===== config.mk =====
export PLATFORM = ihp-sg13g2
export DESIGN_NAME = multiplicador_seq_flat
export DESIGN_NICKNAME = d
export VERILOG_FILES = /design/src/rtl/multiplicador_pkg.sv /design/src/rtl/multiplicador_seq_if.sv /design/src/rtl/multiplicador_seq_uc.sv /design/src/rtl/multiplicador_seq.sv /design/src/flat_wrapper.sv
export SDC_FILE = /design/constraint.sdc
export NUM_CORES = 1
export LEC_CHECK = 0
export BUFFER_PORTS_ARGS = -buffer_cell sg13g2_buf_4
export CAP_MARGIN = 20
export CORE_AREA = 18 18 148 151
export CTS_CLUSTER_DIAMETER = 30
export DETAILED_ROUTE_END_ITERATION = 10
export DIE_AREA = 0 0 166 169
export PLACE_DENSITY = 0.52
export SYNTH_ARGS = -nofsm -noshare
export SYNTH_HDL_FRONTEND = slang
export SYNTH_SLANG_ARGS = --single-unit

===== constraint.sdc =====
create_clock -name clk -period 1.45 [get_ports clk]
set_input_delay 0.145 -clock clk [delete_from_list [all_inputs] [get_ports clk]]
set_output_delay 0.145 -clock clk [all_outputs]
set_load 0.03 [all_outputs]

===== src/rtl/multiplicador_pkg.sv =====
`default_nettype none
// ============================================================================
//  Module   : multiplicador_pkg
//  Brief    : State encodings, default width and magnitude helper for the
//             sequential shift-add multiplier.
//  Revision : 1.0 - initial release
// ============================================================================
package multiplicador_pkg;

  localparam int c_default_n = 8;
  // Working width of the magnitude helper; operands are zero-extended to it.
  localparam int c_mag_w     = 64;

  typedef enum logic [2:0] {
    IDLE  = 3'd0,
    TEST  = 3'd1,
    ADD   = 3'd2,
    SHIFT = 3'd3,
    DONE  = 3'd4
  } state_t;

  function automatic logic [c_mag_w-1:0] magnitude(input logic [c_mag_w-1:0] v,
                                                   input logic               neg);
    return neg ? -v : v;
  endfunction

endpackage
`default_nettype wire


===== src/rtl/multiplicador_seq_if.sv =====
`default_nettype none
// ============================================================================
//  Module   : multiplicador_seq_if
//  Brief    : Start/done request bus of the sequential multiplier.
//  Revision : 1.0 - initial release
// ============================================================================
interface multiplicador_seq_if
  import multiplicador_pkg::*;
#(
  parameter int N = c_default_n
);

  logic           start;
  logic           sgn;
  logic [N-1:0]   a;
  logic [N-1:0]   b;
  logic [2*N-1:0] p;
  logic           done;
  logic           busy;

  modport master (output start, sgn, a, b, input  p, done, busy);
  modport slave  (input  start, sgn, a, b, output p, done, busy);

endinterface
`default_nettype wire


===== src/rtl/multiplicador_seq_uc.sv =====
`default_nettype none
// ============================================================================
//  Module   : multiplicador_seq_uc
//  Brief    : Control FSM of the shift-add multiplier; the skip input is tied
//             low by the top unless MULT_ZERO_SKIP_EN is defined.
//  Revision : 1.0 - initial release
// ============================================================================
module multiplicador_seq_uc
  import multiplicador_pkg::*;
(
  input  logic clk,
  input  logic rst,
  input  logic start,
  input  logic skip,
  input  logic q0,
  input  logic last,
  output logic load,
  output logic add,
  output logic shift,
  output logic clr_p,
  output logic done,
  output logic busy
);

  state_t r_state;
  state_t w_state_nx;

  always_ff @(posedge clk) begin
    if (rst) r_state <= IDLE;
    else     r_state <= w_state_nx;
  end

  always_comb begin
    w_state_nx = r_state;
    load       = 1'b0;
    add        = 1'b0;
    shift      = 1'b0;
    clr_p      = 1'b0;
    done       = 1'b0;
    busy       = 1'b0;
    case (r_state)
      IDLE: begin
        if (start) begin
          if (skip) begin
            clr_p      = 1'b1;
            w_state_nx = DONE;
          end else begin
            load       = 1'b1;
            w_state_nx = TEST;
          end
        end
      end
      TEST: begin
        busy       = 1'b1;
        w_state_nx = q0 ? ADD : SHIFT;
      end
      ADD: begin
        busy       = 1'b1;
        add        = 1'b1;
        w_state_nx = SHIFT;
      end
      SHIFT: begin
        busy       = 1'b1;
        shift      = 1'b1;
        w_state_nx = last ? DONE : TEST;
      end
      DONE: begin
        done = 1'b1;
        // A held request parks here so it cannot retrigger.
        if (!start) w_state_nx = IDLE;
      end
      default: w_state_nx = IDLE;
    endcase
  end

endmodule
`default_nettype wire


===== src/rtl/multiplicador_seq.sv =====
`default_nettype none
// ============================================================================
//  Module   : multiplicador_seq
//  Brief    : Parametrised sequential shift-add multiplier, signed/unsigned,
//             with optional zero-operand shortcut (MULT_ZERO_SKIP_EN).
//  Revision : 1.0 - initial release
// ============================================================================
module multiplicador_seq
  import multiplicador_pkg::*;
#(
  parameter int N = c_default_n
) (
  input  logic                clk,
  input  logic                rst,
  multiplicador_seq_if.slave  bus
);

  localparam int              c_cw       = $clog2(N + 1);
  localparam logic [c_cw-1:0] c_cnt_init = c_cw'(N);
  localparam logic [c_cw-1:0] c_cnt_one  = c_cw'(1);

  logic [N-1:0]     r_a, r_b, r_q;
  logic             r_c;
  logic [c_cw-1:0]  r_cnt;
  logic             r_neg;
  logic [2*N-1:0]   r_p;

  logic             w_load, w_add, w_shift, w_clr_p, w_skip, w_last;
  logic [c_mag_w-1:0] w_a_mag_full, w_b_mag_full;
  logic             w_unused_mag;
  logic [2*N-1:0]   w_prod;

  assign w_a_mag_full = magnitude(c_mag_w'(bus.a), bus.sgn & bus.a[N-1]);
  assign w_b_mag_full = magnitude(c_mag_w'(bus.b), bus.sgn & bus.b[N-1]);
  assign w_unused_mag = ^{w_a_mag_full, w_b_mag_full};

`ifdef MULT_ZERO_SKIP_EN
  assign w_skip = (bus.a == '0) || (bus.b == '0);
`else
  assign w_skip = 1'b0;
`endif

  assign w_last = (r_cnt == c_cnt_one);
  // {A,Q} after this cycle's right shift; C lands in A's MSB.
  assign w_prod = {r_c, r_a, r_q[N-1:1]};

  always_ff @(posedge clk) begin
    if (rst) begin
      r_a   <= '0;
      r_b   <= '0;
      r_q   <= '0;
      r_c   <= 1'b0;
      r_cnt <= '0;
      r_neg <= 1'b0;
      r_p   <= '0;
    end else if (w_load) begin
      r_b   <= w_b_mag_full[N-1:0];
      r_q   <= w_a_mag_full[N-1:0];
      r_a   <= '0;
      r_c   <= 1'b0;
      r_cnt <= c_cnt_init;
      r_neg <= bus.sgn & (bus.a[N-1] ^ bus.b[N-1]);
    end else if (w_add) begin
      {r_c, r_a} <= {1'b0, r_a} + {1'b0, r_b};
    end else if (w_shift) begin
      r_c   <= 1'b0;
      r_a   <= {r_c, r_a[N-1:1]};
      r_q   <= {r_a[0], r_q[N-1:1]};
      r_cnt <= r_cnt - c_cnt_one;
      if (w_last) r_p <= r_neg ? -w_prod : w_prod;
    end else if (w_clr_p) begin
      r_p <= '0;
    end
  end

  assign bus.p = r_p;

  multiplicador_seq_uc u_uc (
    .clk   (clk),
    .rst   (rst),
    .start (bus.start),
    .skip  (w_skip),
    .q0    (r_q[0]),
    .last  (w_last),
    .load  (w_load),
    .add   (w_add),
    .shift (w_shift),
    .clr_p (w_clr_p),
    .done  (bus.done),
    .busy  (bus.busy)
  );

endmodule
`default_nettype wire


===== src/flat_wrapper.sv =====
// flat-port wrapper written by rule: the top's interface ports become plain ports
module multiplicador_seq_flat import multiplicador_pkg::*;
#(
  parameter int N = c_default_n
)
  (clk, rst, bus_start, bus_sgn, bus_a, bus_b, bus_p, bus_done, bus_busy);
  multiplicador_seq_if #(.N(N)) bus_i ();
  input  logic clk;
  input  logic rst;
  input wire logic [$bits(bus_i.start)-1:0] bus_start;
  input wire logic [$bits(bus_i.sgn)-1:0] bus_sgn;
  input wire logic [$bits(bus_i.a)-1:0] bus_a;
  input wire logic [$bits(bus_i.b)-1:0] bus_b;
  output wire logic [$bits(bus_i.p)-1:0] bus_p;
  output wire logic [$bits(bus_i.done)-1:0] bus_done;
  output wire logic [$bits(bus_i.busy)-1:0] bus_busy;
  assign bus_i.start = bus_start;
  assign bus_i.sgn = bus_sgn;
  assign bus_i.a = bus_a;
  assign bus_i.b = bus_b;
  assign bus_p = bus_i.p;
  assign bus_done = bus_i.done;
  assign bus_busy = bus_i.busy;
  multiplicador_seq #(.N(N)) u_core (.clk(clk), .rst(rst), .bus(bus_i));
endmodule

-- Yosys cells after proc, flatten, opt, wreduce, memory -nomap -nowiden
Cells that the tools add are included.
W data, S select, Z words.
- register bits: 49
- latch bits: 0
- RAM bits: 0
- ROM bits: 0
- input bits: 20
- output and inout bits: 18
- word-level logic and storage cells: 63
- memories kept: 0
- add/sub/neg operators: 5
- $mul: 0
- divide/modulo/power cells: 0
- magnitude comparators: 0
- equality and inequality tests: 8
- shift operators: 0
- muxes and demuxes: 26
- bitwise logic cells: 6
- reductions and logical operators: 9
- operator list (cell ; number):
    $mux W8 ; 7
    $mux W16 ; 3
    $neg A16 Y16 ; 1
    $neg A8 Y8 ; 2
    $pmux W3 S5 ; 1
    $mux W4 ; 3
    $add A8 B8 Y9 ; 1
    $mux W1 ; 9
    $mux W3 ; 3
    $eq A3 B2 Y1 const B ; 2
    $ne A2 B2 Y1 const B ; 3
    $reduce_and A2 Y1 ; 3
    $eq A4 B1 Y1 const B ; 1
    $reduce_and A4 Y1 ; 1
    $reduce_bool A2 Y1 ; 2
    $sub A4 B1 Y4 const B ; 1
    $and A1 B1 Y1 ; 3
    $eq A3 B1 Y1 const B ; 1
    $eq A3 B3 Y1 const B ; 1
    $logic_not A3 Y1 ; 1
    $reduce_or A3 Y1 ; 1
    $not A1 Y1 ; 2
    $reduce_or A2 Y1 ; 1
    $xor A1 B1 Y1 ; 1

-- Logic depth before layout (Yosys ltp)
Gate-level depths: netlist of the first run.
- word-level depth: 5
- gate-level depth with buffers: 8
- mapped depth without buffers: 6

-- Modules after synthesis
From an unflattened synthesis of the first run, not the netlist that was laid out.
- cells, all modules: 393
- area total of the unflattened synthesis: 5628.0 µm²
- by module, submodules not included (module ; times used ; cells each ; area an instance (µm²) ; seq. area each (µm²)):
    multiplicador_seq ; 1 ; 366 ; 5261.5 ; 2253.5
    multiplicador_seq_uc ; 1 ; 27 ; 366.5 ; 147.0

-- Worst setup path after synthesis of the first run
Ideal clock, no wire load.
- path kind: reg2reg
- start point: reg u_core.r_a[1]
- end point: reg u_core.r_a[6]
- setup time: 0.124 ns
- arrival: 1.019 ns
- path slack: 0.307 ns
- cell stages (with the launch flop): 8
- clock period less this slack: 1.143 ns
- cells stage by stage: dfrbpq_1 -> buf_8 -> a21o_1 -> a221oi_1 -> a21oi_2 -> o21ai_1 -> xnor2_1 -> o21ai_1
- longest elaborated chain between the ends: 2
- ends and longest elaborated chain (what ; RTL line ; text):
    start: declaration ; multiplicador_seq.sv:22 ; logic [N-1:0] r_a, r_b, r_q;
    start signal: assignment ; multiplicador_seq.sv:64 ; {r_c, r_a} <= {1'b0, r_a} + {1'b0, r_b};
    start signal: assignment ; multiplicador_seq.sv:67 ; r_a <= {r_c, r_a[N-1:1]};
    $add A8 B8 Y9 ; multiplicador_seq.sv:64 ;
    $mux W8 ; multiplicador_seq.sv:63 ; end else if (w_add) begin
No other way between the ends.
A chain may end at the register's enable or synchronous reset.

-- Worst setup path after layout of the first run
- start point: reg u_core.r_cnt[0]
- end point: reg u_core.r_p[14] (netlist: u_core.bus.p[14])
- longest elaborated chain between the ends: 2
- ends and longest elaborated chain (what ; RTL line ; text):
    start: declaration ; multiplicador_seq.sv:24 ; logic [c_cw-1:0] r_cnt;
    start signal: assignment ; multiplicador_seq.sv:61 ; r_cnt <= c_cnt_init;
    start signal: assignment ; multiplicador_seq.sv:69 ; r_cnt <= r_cnt - c_cnt_one;
    $eq A4 B1 Y1 ; multiplicador_seq.sv:43 ; assign w_last = (r_cnt == c_cnt_one);
    $reduce_and A4 Y1 (no line) ; -- ;
    end signal: assignment ; multiplicador_seq.sv:70 ; if (w_last) r_p <= r_neg ? -w_prod : w_prod;
    end: declaration ; multiplicador_seq.sv:26 ; logic [2*N-1:0] r_p;
No other way between the ends.

==> results of run 1 <==
repair_timing:
item | 4_1_cts | 5_1_grt
gates resized for setup | 0 | 1
setup buffers | 0 | 1
endpoints found under the setup margin | 0 | 4
final timing paths:
path	to	slack (ns)	start	cells past startpoint
max	u_core.bus.p[14]	0.20	u_core.r_cnt[0]	7
min	u_core.bus.p[15]	0.06	rst	2
max reg2reg	u_core.bus.p[14]	0.20	u_core.r_cnt[0]	7
min reg2reg	u_core.bus.p[6]	0.30	u_core.bus.p[6]	2
sequential cells by signal, summed over array words and instances (netlist names):
register and count:
u_core.bus.p 16, u_core.r_a 8, u_core.r_b 8, u_core.r_c 1, u_core.r_cnt 4, u_core.r_neg 1, u_core.r_q 8, u_core.u_uc.r_state 3
routing by layer:
metal	global-route usage	part of all wire
Metal5	0	0.000090
Metal4	0.0006572	0.014
Metal3	0.09313	0.48
Metal2	0.1352	0.51
power breakdown:
group          switching [uW]  internal, uW
registers                62.3          1910
logic                     236           181
clock network             315           244
total                     613          2340
layout make-up:
| class | count | area (um2) |
|---|---|---|
| clock buffers | 9 | 130.6 |
| clock inverters | 7 | 38.10 |
| fillers | 1083 | 9747 |
| inverters | 12 | 65.32 |
| multi-input cells | 316 | 3063 |
| flip-flops and latches | 49 | 2400 |
| tie cells | 49 | 355.6 |
| repair buffers | 77 | 856.4 |
synthesized netlist by cell type (2+ instances only):
cell | n | area share
nand2_1 | 60 | 0.076
a21oi_1 | 52 | 0.082
nor2_1 | 50 | 0.063
dfrbpq_1 | 49 | 0.42
xnor2_1 | 25 | 0.063
o21ai_1 | 22 | 0.035
buf_1 | 16 | 0.020
nor3_1 | 16 | 0.025
nand3_1 | 13 | 0.021
xor2_1 | 13 | 0.033
inv_1 | 12 | 0.011
a221oi_1 | 6 | 0.015
a22oi_1 | 6 | 0.011
and2_1 | 6 | 0.0095
nor4_1 | 6 | 0.011
buf_2 | 5 | 0.0079
nand3b_1 | 5 | 0.011
nor2b_1 | 5 | 0.0079
a21o_1 | 4 | 0.0088
nand2b_1 | 4 | 0.0063
or2_1 | 4 | 0.0063
or3_1 | 3 | 0.0066
or4_1 | 3 | 0.0076
buf_8 | 2 | 0.0082
mux2_1 | 2 | 0.0063
nand2_2 | 2 | 0.0038
metrics by stage:
step / hold slack [ns] / util / power (uW)
3_3_place_gp: 0.2867 / 0.4041 / 2415
6_report: 0.06037 / 0.4148 / 2951
4_1_cts: 0.06122 / 0.4143 / 2977
3_5_place_dp: 0.2918 / 0.4041 / 2419
5_1_grt: 0.05578 / 0.4148 / 3091
2_1_floorplan: 0.2508 / - / 2283
logic make-up after synthesis:
logic type      count (synthesis)  share of synthesized area
other cells                     1                   0.001263
buf+inv                        35                    0.04770
flops                          49                     0.4179
simple gates                  184                     0.2726
xor+xnor                       38                    0.09602
mux                             3                   0.009792
compound gates                 91                     0.1547
==> flow_summary.toml, run 1 <==
[cts]
insertion_delay_ns = 0.24
cts_tree = "built"
h-tree-depth = 3
cts_hold_buf = 0
numClockSinks = 49
cts_buffers = 9
cts_root_buffer = "buf_4"
clk_pin_slew_ns = 0.05
clk_path_buf_depth = 2

[yosys]
yosys_warnings = 1
netlist_area_um2 = 5744
synth_cell_types = 36
avgSynthCellArea_um2 = 14.33
synth-seq-cells = 49
syn_inst = 401
ys_seq_area_frac = 0.4179
ys.flop_type = "dfrbpq_1"

[drt]
viasPerCell = 5.449
drtIter0Drc = 158
drt-wirelength-per-cell_um = 21.32
metal3_length_mm = 5.264
drc = 0
dr_wl_metal4_um = 151
ant_nets = 0
drt-metal2-wl_mm = 5.649
dr.pass1.iters = 4
wirelength_mm = 11.07
vias = 2828

[pwr]
p_leak_uw = 0.6295
irDropWorstVdd_v = 0.008728
p_per_area_nw_per_um2 = 427.1

[place]
place_inst = 502
placed_cell_area_um2 = 6731
hpwl_mm = 8.780
port_buffers = 37
gp_congestion = 0.4938
pre_cts_slack_ns = 0.1363

[global_route]
grt_overflow = 0
grt_pass1_vias = 2918
antenna_found_initial = 0
grt_pass1_wl_mm = 18.06
track_usage = 0.05592
grt_max_degree = 9

[sta]
slew_viol_final = 0
setup_viol = 0
drv_fanout = 0
max_freq_mhz = 797.6
finalCritPeriodShare = 0.8647
worst_slack_ns = 0.1962
fin_crit_ns = 1.254
fin_tns_setup_ns = 0
rsz0062_at_grt = "false"
fin_skew_ns = 0.006635
worst_slew_pin_slew_ns = 0.3584
hold_viol = 0
slew_headroom = 0.8571

[setup_path]
slowest_stage = "nor4_1"
startpoint_type = "register"
crit_path_max_incr_delay_ns = 0.23
crit_chain = "inv_1, nor4_1, buf_1, and2_1, buf_1, nand2_1, a21oi_1"
worstPathMaxFanout = 6
crit_top_cell = "buf_1"
cp.arrival_ns = 1.36
path_delay_family = "simple AND/OR/NAND/NOR gates"
path_class = "register to register"
cp.required_ns = 1.56
end_kind = "register"
cp.buffers_inverters = 3

[worst_hold_path]
min_path_type = "input port to register"

[die]
core-area_um2 = 16660
die_w_um = 166
start_util = 0.3449
rows = 34
die_y_um = 169
dieArea_um2 = 28050
num_tap_cells = 0
io_pins = 38

[layout]
instances_no_fill = 519
finalInstanceArea_um2 = 6909
final_common_cell = "nand2_1"
syn_to_final_growth_pct = 20.28
final_nets = 534
n_antenna_cell = 0
drive_gt1_frac = 0.1156
layout_common_cells = "nand2_1 (60), a21oi_1 (52), nor2_1 (50), dfrbpq_1 (49), tiehi (49)"

[outcome]
outcome = "completed"

[flow_run]
max_cap_violations = 0
Power figures use the tool's default switching activity.
==> inputs of run 2 (changes only) <==
CORE_AREA = 18 18 146 149   (was 18 18 148 151)
DIE_AREA = 0 0 164 167   (was 0 0 166 169)
SLEW_MARGIN = 20   (was unset)
SYNTH_HIERARCHICAL = 1   (was unset)
==> run 2 against run 1 <==
Against the previous run:
- cell count shrank 0.96%
- hold slack gained 0.0090 ns
- via count shrank 0.50%
- non-clock buffer count shrank 4
- sequential cell count is the same
- first-iteration DRC count shrank 30%
- clock-buffer cell count is the same
- die area shrank 2.4%
- combinational power grew 59%
- routed wire length shrank 3.6%
- register-to-register slack lost 0.07 ns
- highest routed layer is now Metal4
==> flow_summary.toml, run 2 <==
[yosys]
synth_cell_types = 34
synthTopCellsByCount = "nand2_1 (52), nor2_1 (50), dfrbpq_1 (49), a21oi_1 (45), o21ai_1 (30)"
synth_top_area_frac = 0.4265
ys.flop_type = "dfrbpq_1"
synth_compound_area_frac = 0.1560
netlist_area_um2 = 5628
yosysMostFrequentCell = "nand2_1"
synthSimpleGateAreaFrac = 0.2473
synth_comb_area_leader = "simple AND/OR/NAND/NOR gates"
synth-seq-cells = 49
yosys_warnings = 5
avgSynthCellArea_um2 = 14.32
yosysTopAreaCell = "dfrbpq_1"
syn_inst = 393
synth-xor-area-share = 0.1057
ys_seq_area_frac = 0.4265
synth.area.top_cells = "dfrbpq_1 (43%), a21oi_1 (7.3%), nand2_1 (6.7%)"
muxShareOfSynthArea = 0.01354

[global_route]
antenna_found_initial = 0
grt_pass1_wl_mm = 17.43
grt_max_degree = 9
grt_pass1_vias = 2888
grt_overflow = 0
track_usage = 0.05493

[die]
rows = 34
core-area_um2 = 16410
dieArea_um2 = 27390
start_util = 0.3430
io_pins = 38
die_y_um = 167
num_tap_cells = 0
die_w_um = 164

[sta]
fin_crit_ns = 1.326
max_freq_mhz = 754.4
setup_viol = 0
slew_viol_final = 0
slew_headroom = 0.8734
worst_slew_pin_slew_ns = 0.3174
hold_viol = 0
fin_skew_ns = 0.007386
drv_fanout = 0
fin_tns_setup_ns = 0
rsz0062_at_grt = "false"
finalCritPeriodShare = 0.9142

[setup_path]
reg2reg_from = "u_core/r_a[0]"
worst-r2r-setup-slack_ns = 0.12
startpoint_type = "register"
cp.required_ns = 1.57
r2r-end = "u_core/r_a[7]"
cp.arrival_ns = 1.45
worstPathMaxFanout = 5
r2r.worst_path.cells = 6
path_class = "register to register"
end_kind = "register"

[drt]
drc = 0
dr.pass1.iters = 4
viasPerCell = 5.475
drtIter0Drc = 111
drt-metal2-wl_mm = 5.312
vias = 2814
dr_wl_metal4_um = 210
metal3_length_mm = 5.143
drt-wirelength-per-cell_um = 20.75
ant_nets = 0
wirelength_mm = 10.67

[outcome]
outcome = "completed"

[pwr]
pwr-share-comb = 0.201
power_frac_clock = 0.173
power_switching_uw = 797.7
p_seq_frac = 0.627
p_leak_uw = 0.6210
p_int_uw = 2495
p_sw_frac = 0.2422
p_per_area_nw_per_um2 = 481.5
irDropWorstVdd_v = 0.003885
power_uw = 3293

[place]
gp_congestion = 0.4967
hpwl_mm = 8.476
port_buffers = 37

[worst_hold_path]
holdPathStages = 2
min_path_type = "input port to register"
hold_end = "u_core/u_uc/r_state[1]"
hold_path_startpoint = "rst"

[cts]
clk_path_buf_depth = 2
numClockSinks = 49
clk_pin_slew_ns = 0.05
cts_root_buffer = "buf_4"
cts_buffers = 9
insertion_delay_ns = 0.24
cts_tree = "built"
h-tree-depth = 3

[layout]
syn_to_final_growth_pct = 21.53
n_antenna_cell = 0
largest_reg_flops = 16
final_common_cell = "nand2_1"
layout_common_cells = "nand2_1 (52), nor2_1 (50), tiehi (49), dfrbpq_1 (48), buf_4 (46)"
final_nets = 529
drive_gt1_frac = 0.1187

[flow_run]
max_cap_violations = 0
[run 2: cell count changes after synthesis, moves of 4 or more]
cell / change
a21oi_1: -7
nor3_1: -5
o21ai_1: +8
nand2_1: -8
buf_2: -4
inv_1: +11
[run 2: final cells by class]
cell class | instances | area (um2)
Fill cell | 1051 | 9569
Multi-Input combinational cell | 300 | 2952
Sequential cell | 49 | 2402
Timing Repair Buffer | 73 | 807.4
Tie cell | 53 | 384.7
Clock buffer | 9 | 130.6
Inverter | 23 | 125.2
Clock inverter | 7 | 38.10
[run 2: logic make-up (layout without fill, tap and decap cells)]
family / after synthesis / in the layout
mux: 4 / 4
flops: 49 / 49
simple gates: 164 / 164
buf+inv: 41 / 112
xor+xnor: 41 / 41
other cells: 3 / 53
compound gates: 91 / 91
[run 2: timing repair]
item,CTS,global route
resized for setup,0,5
setup endpoints to repair,0,4
setup buffers,0,0
hold buffers,0,0
[run 2: stage by stage]
step | area [um2] | utilization | cells | hold slack, ns | worst slack, ns
finish | 6840 | 0.4169 | 514 | 0.06936 | 0.1245
global placement | 6655 | 0.4056 | 498 | 0.2763 | 0.1096
CTS | 6824 | 0.4159 | 514 | 0.05344 | 0.08081
floorplan | 5991 | - | 443 | 0.2008 | 0.1649
detailed placement | 6655 | 0.4056 | 498 | 0.2799 | 0.09172
global route | 6840 | 0.4169 | 514 | 0.03972 | 0.002724
[run 2: worst max-delay path, stage by stage (launching register included)]
cell and delay, ns:
dfrbpq_1 0.23, a22oi_1 0.15, o21ai_1 0.11, a221oi_1 0.31, o21ai_1 0.19, xnor2_1 0.13
a21oi_1 0.08
[run 2: per-layer routing]
layer   vias up  GRT usage  part of all wire
Metal1     1548          -                 -
Metal2     1230     0.1283              0.50
Metal3       36    0.09436              0.48
Metal4        0          0             0.020
Metal5        -          0                 0
[run 2: worst max path at each step]
stage | from | to | slack [ns] | cells past startpoint
finish | u_core/r_a[0] | u_core/r_a[7] | 0.12 | 6
global route | u_core/r_q[2] | u_core/bus.p[11] | 0.003 | 6
CTS | u_core/r_q[1] | u_core/bus.p[15] | 0.08 | 6
detailed placement | u_core/r_q[1] | u_core/bus.p[15] | 0.09 | 6
global placement | u_core/r_q[1] | u_core/bus.p[15] | 0.11 | 6
floorplan | u_core/u_uc/r_state[1] | u_core/bus.p[11] | 0.16 | 8
[run 2: power by group through the flow]
| stage | logic (uW) | clock network [uW] | registers [uW] |
|---|---|---|---|
| final | 661 | 569 | 2060 |
| after global routing | 743 | 650 | 2080 |
| after CTS | 659 | 598 | 2060 |
| after detailed placement | 655 | 0 | 2090 |
| after global placement | 651 | 0 | 2090 |
| after floorplan | 475 | 0 | 2060 |
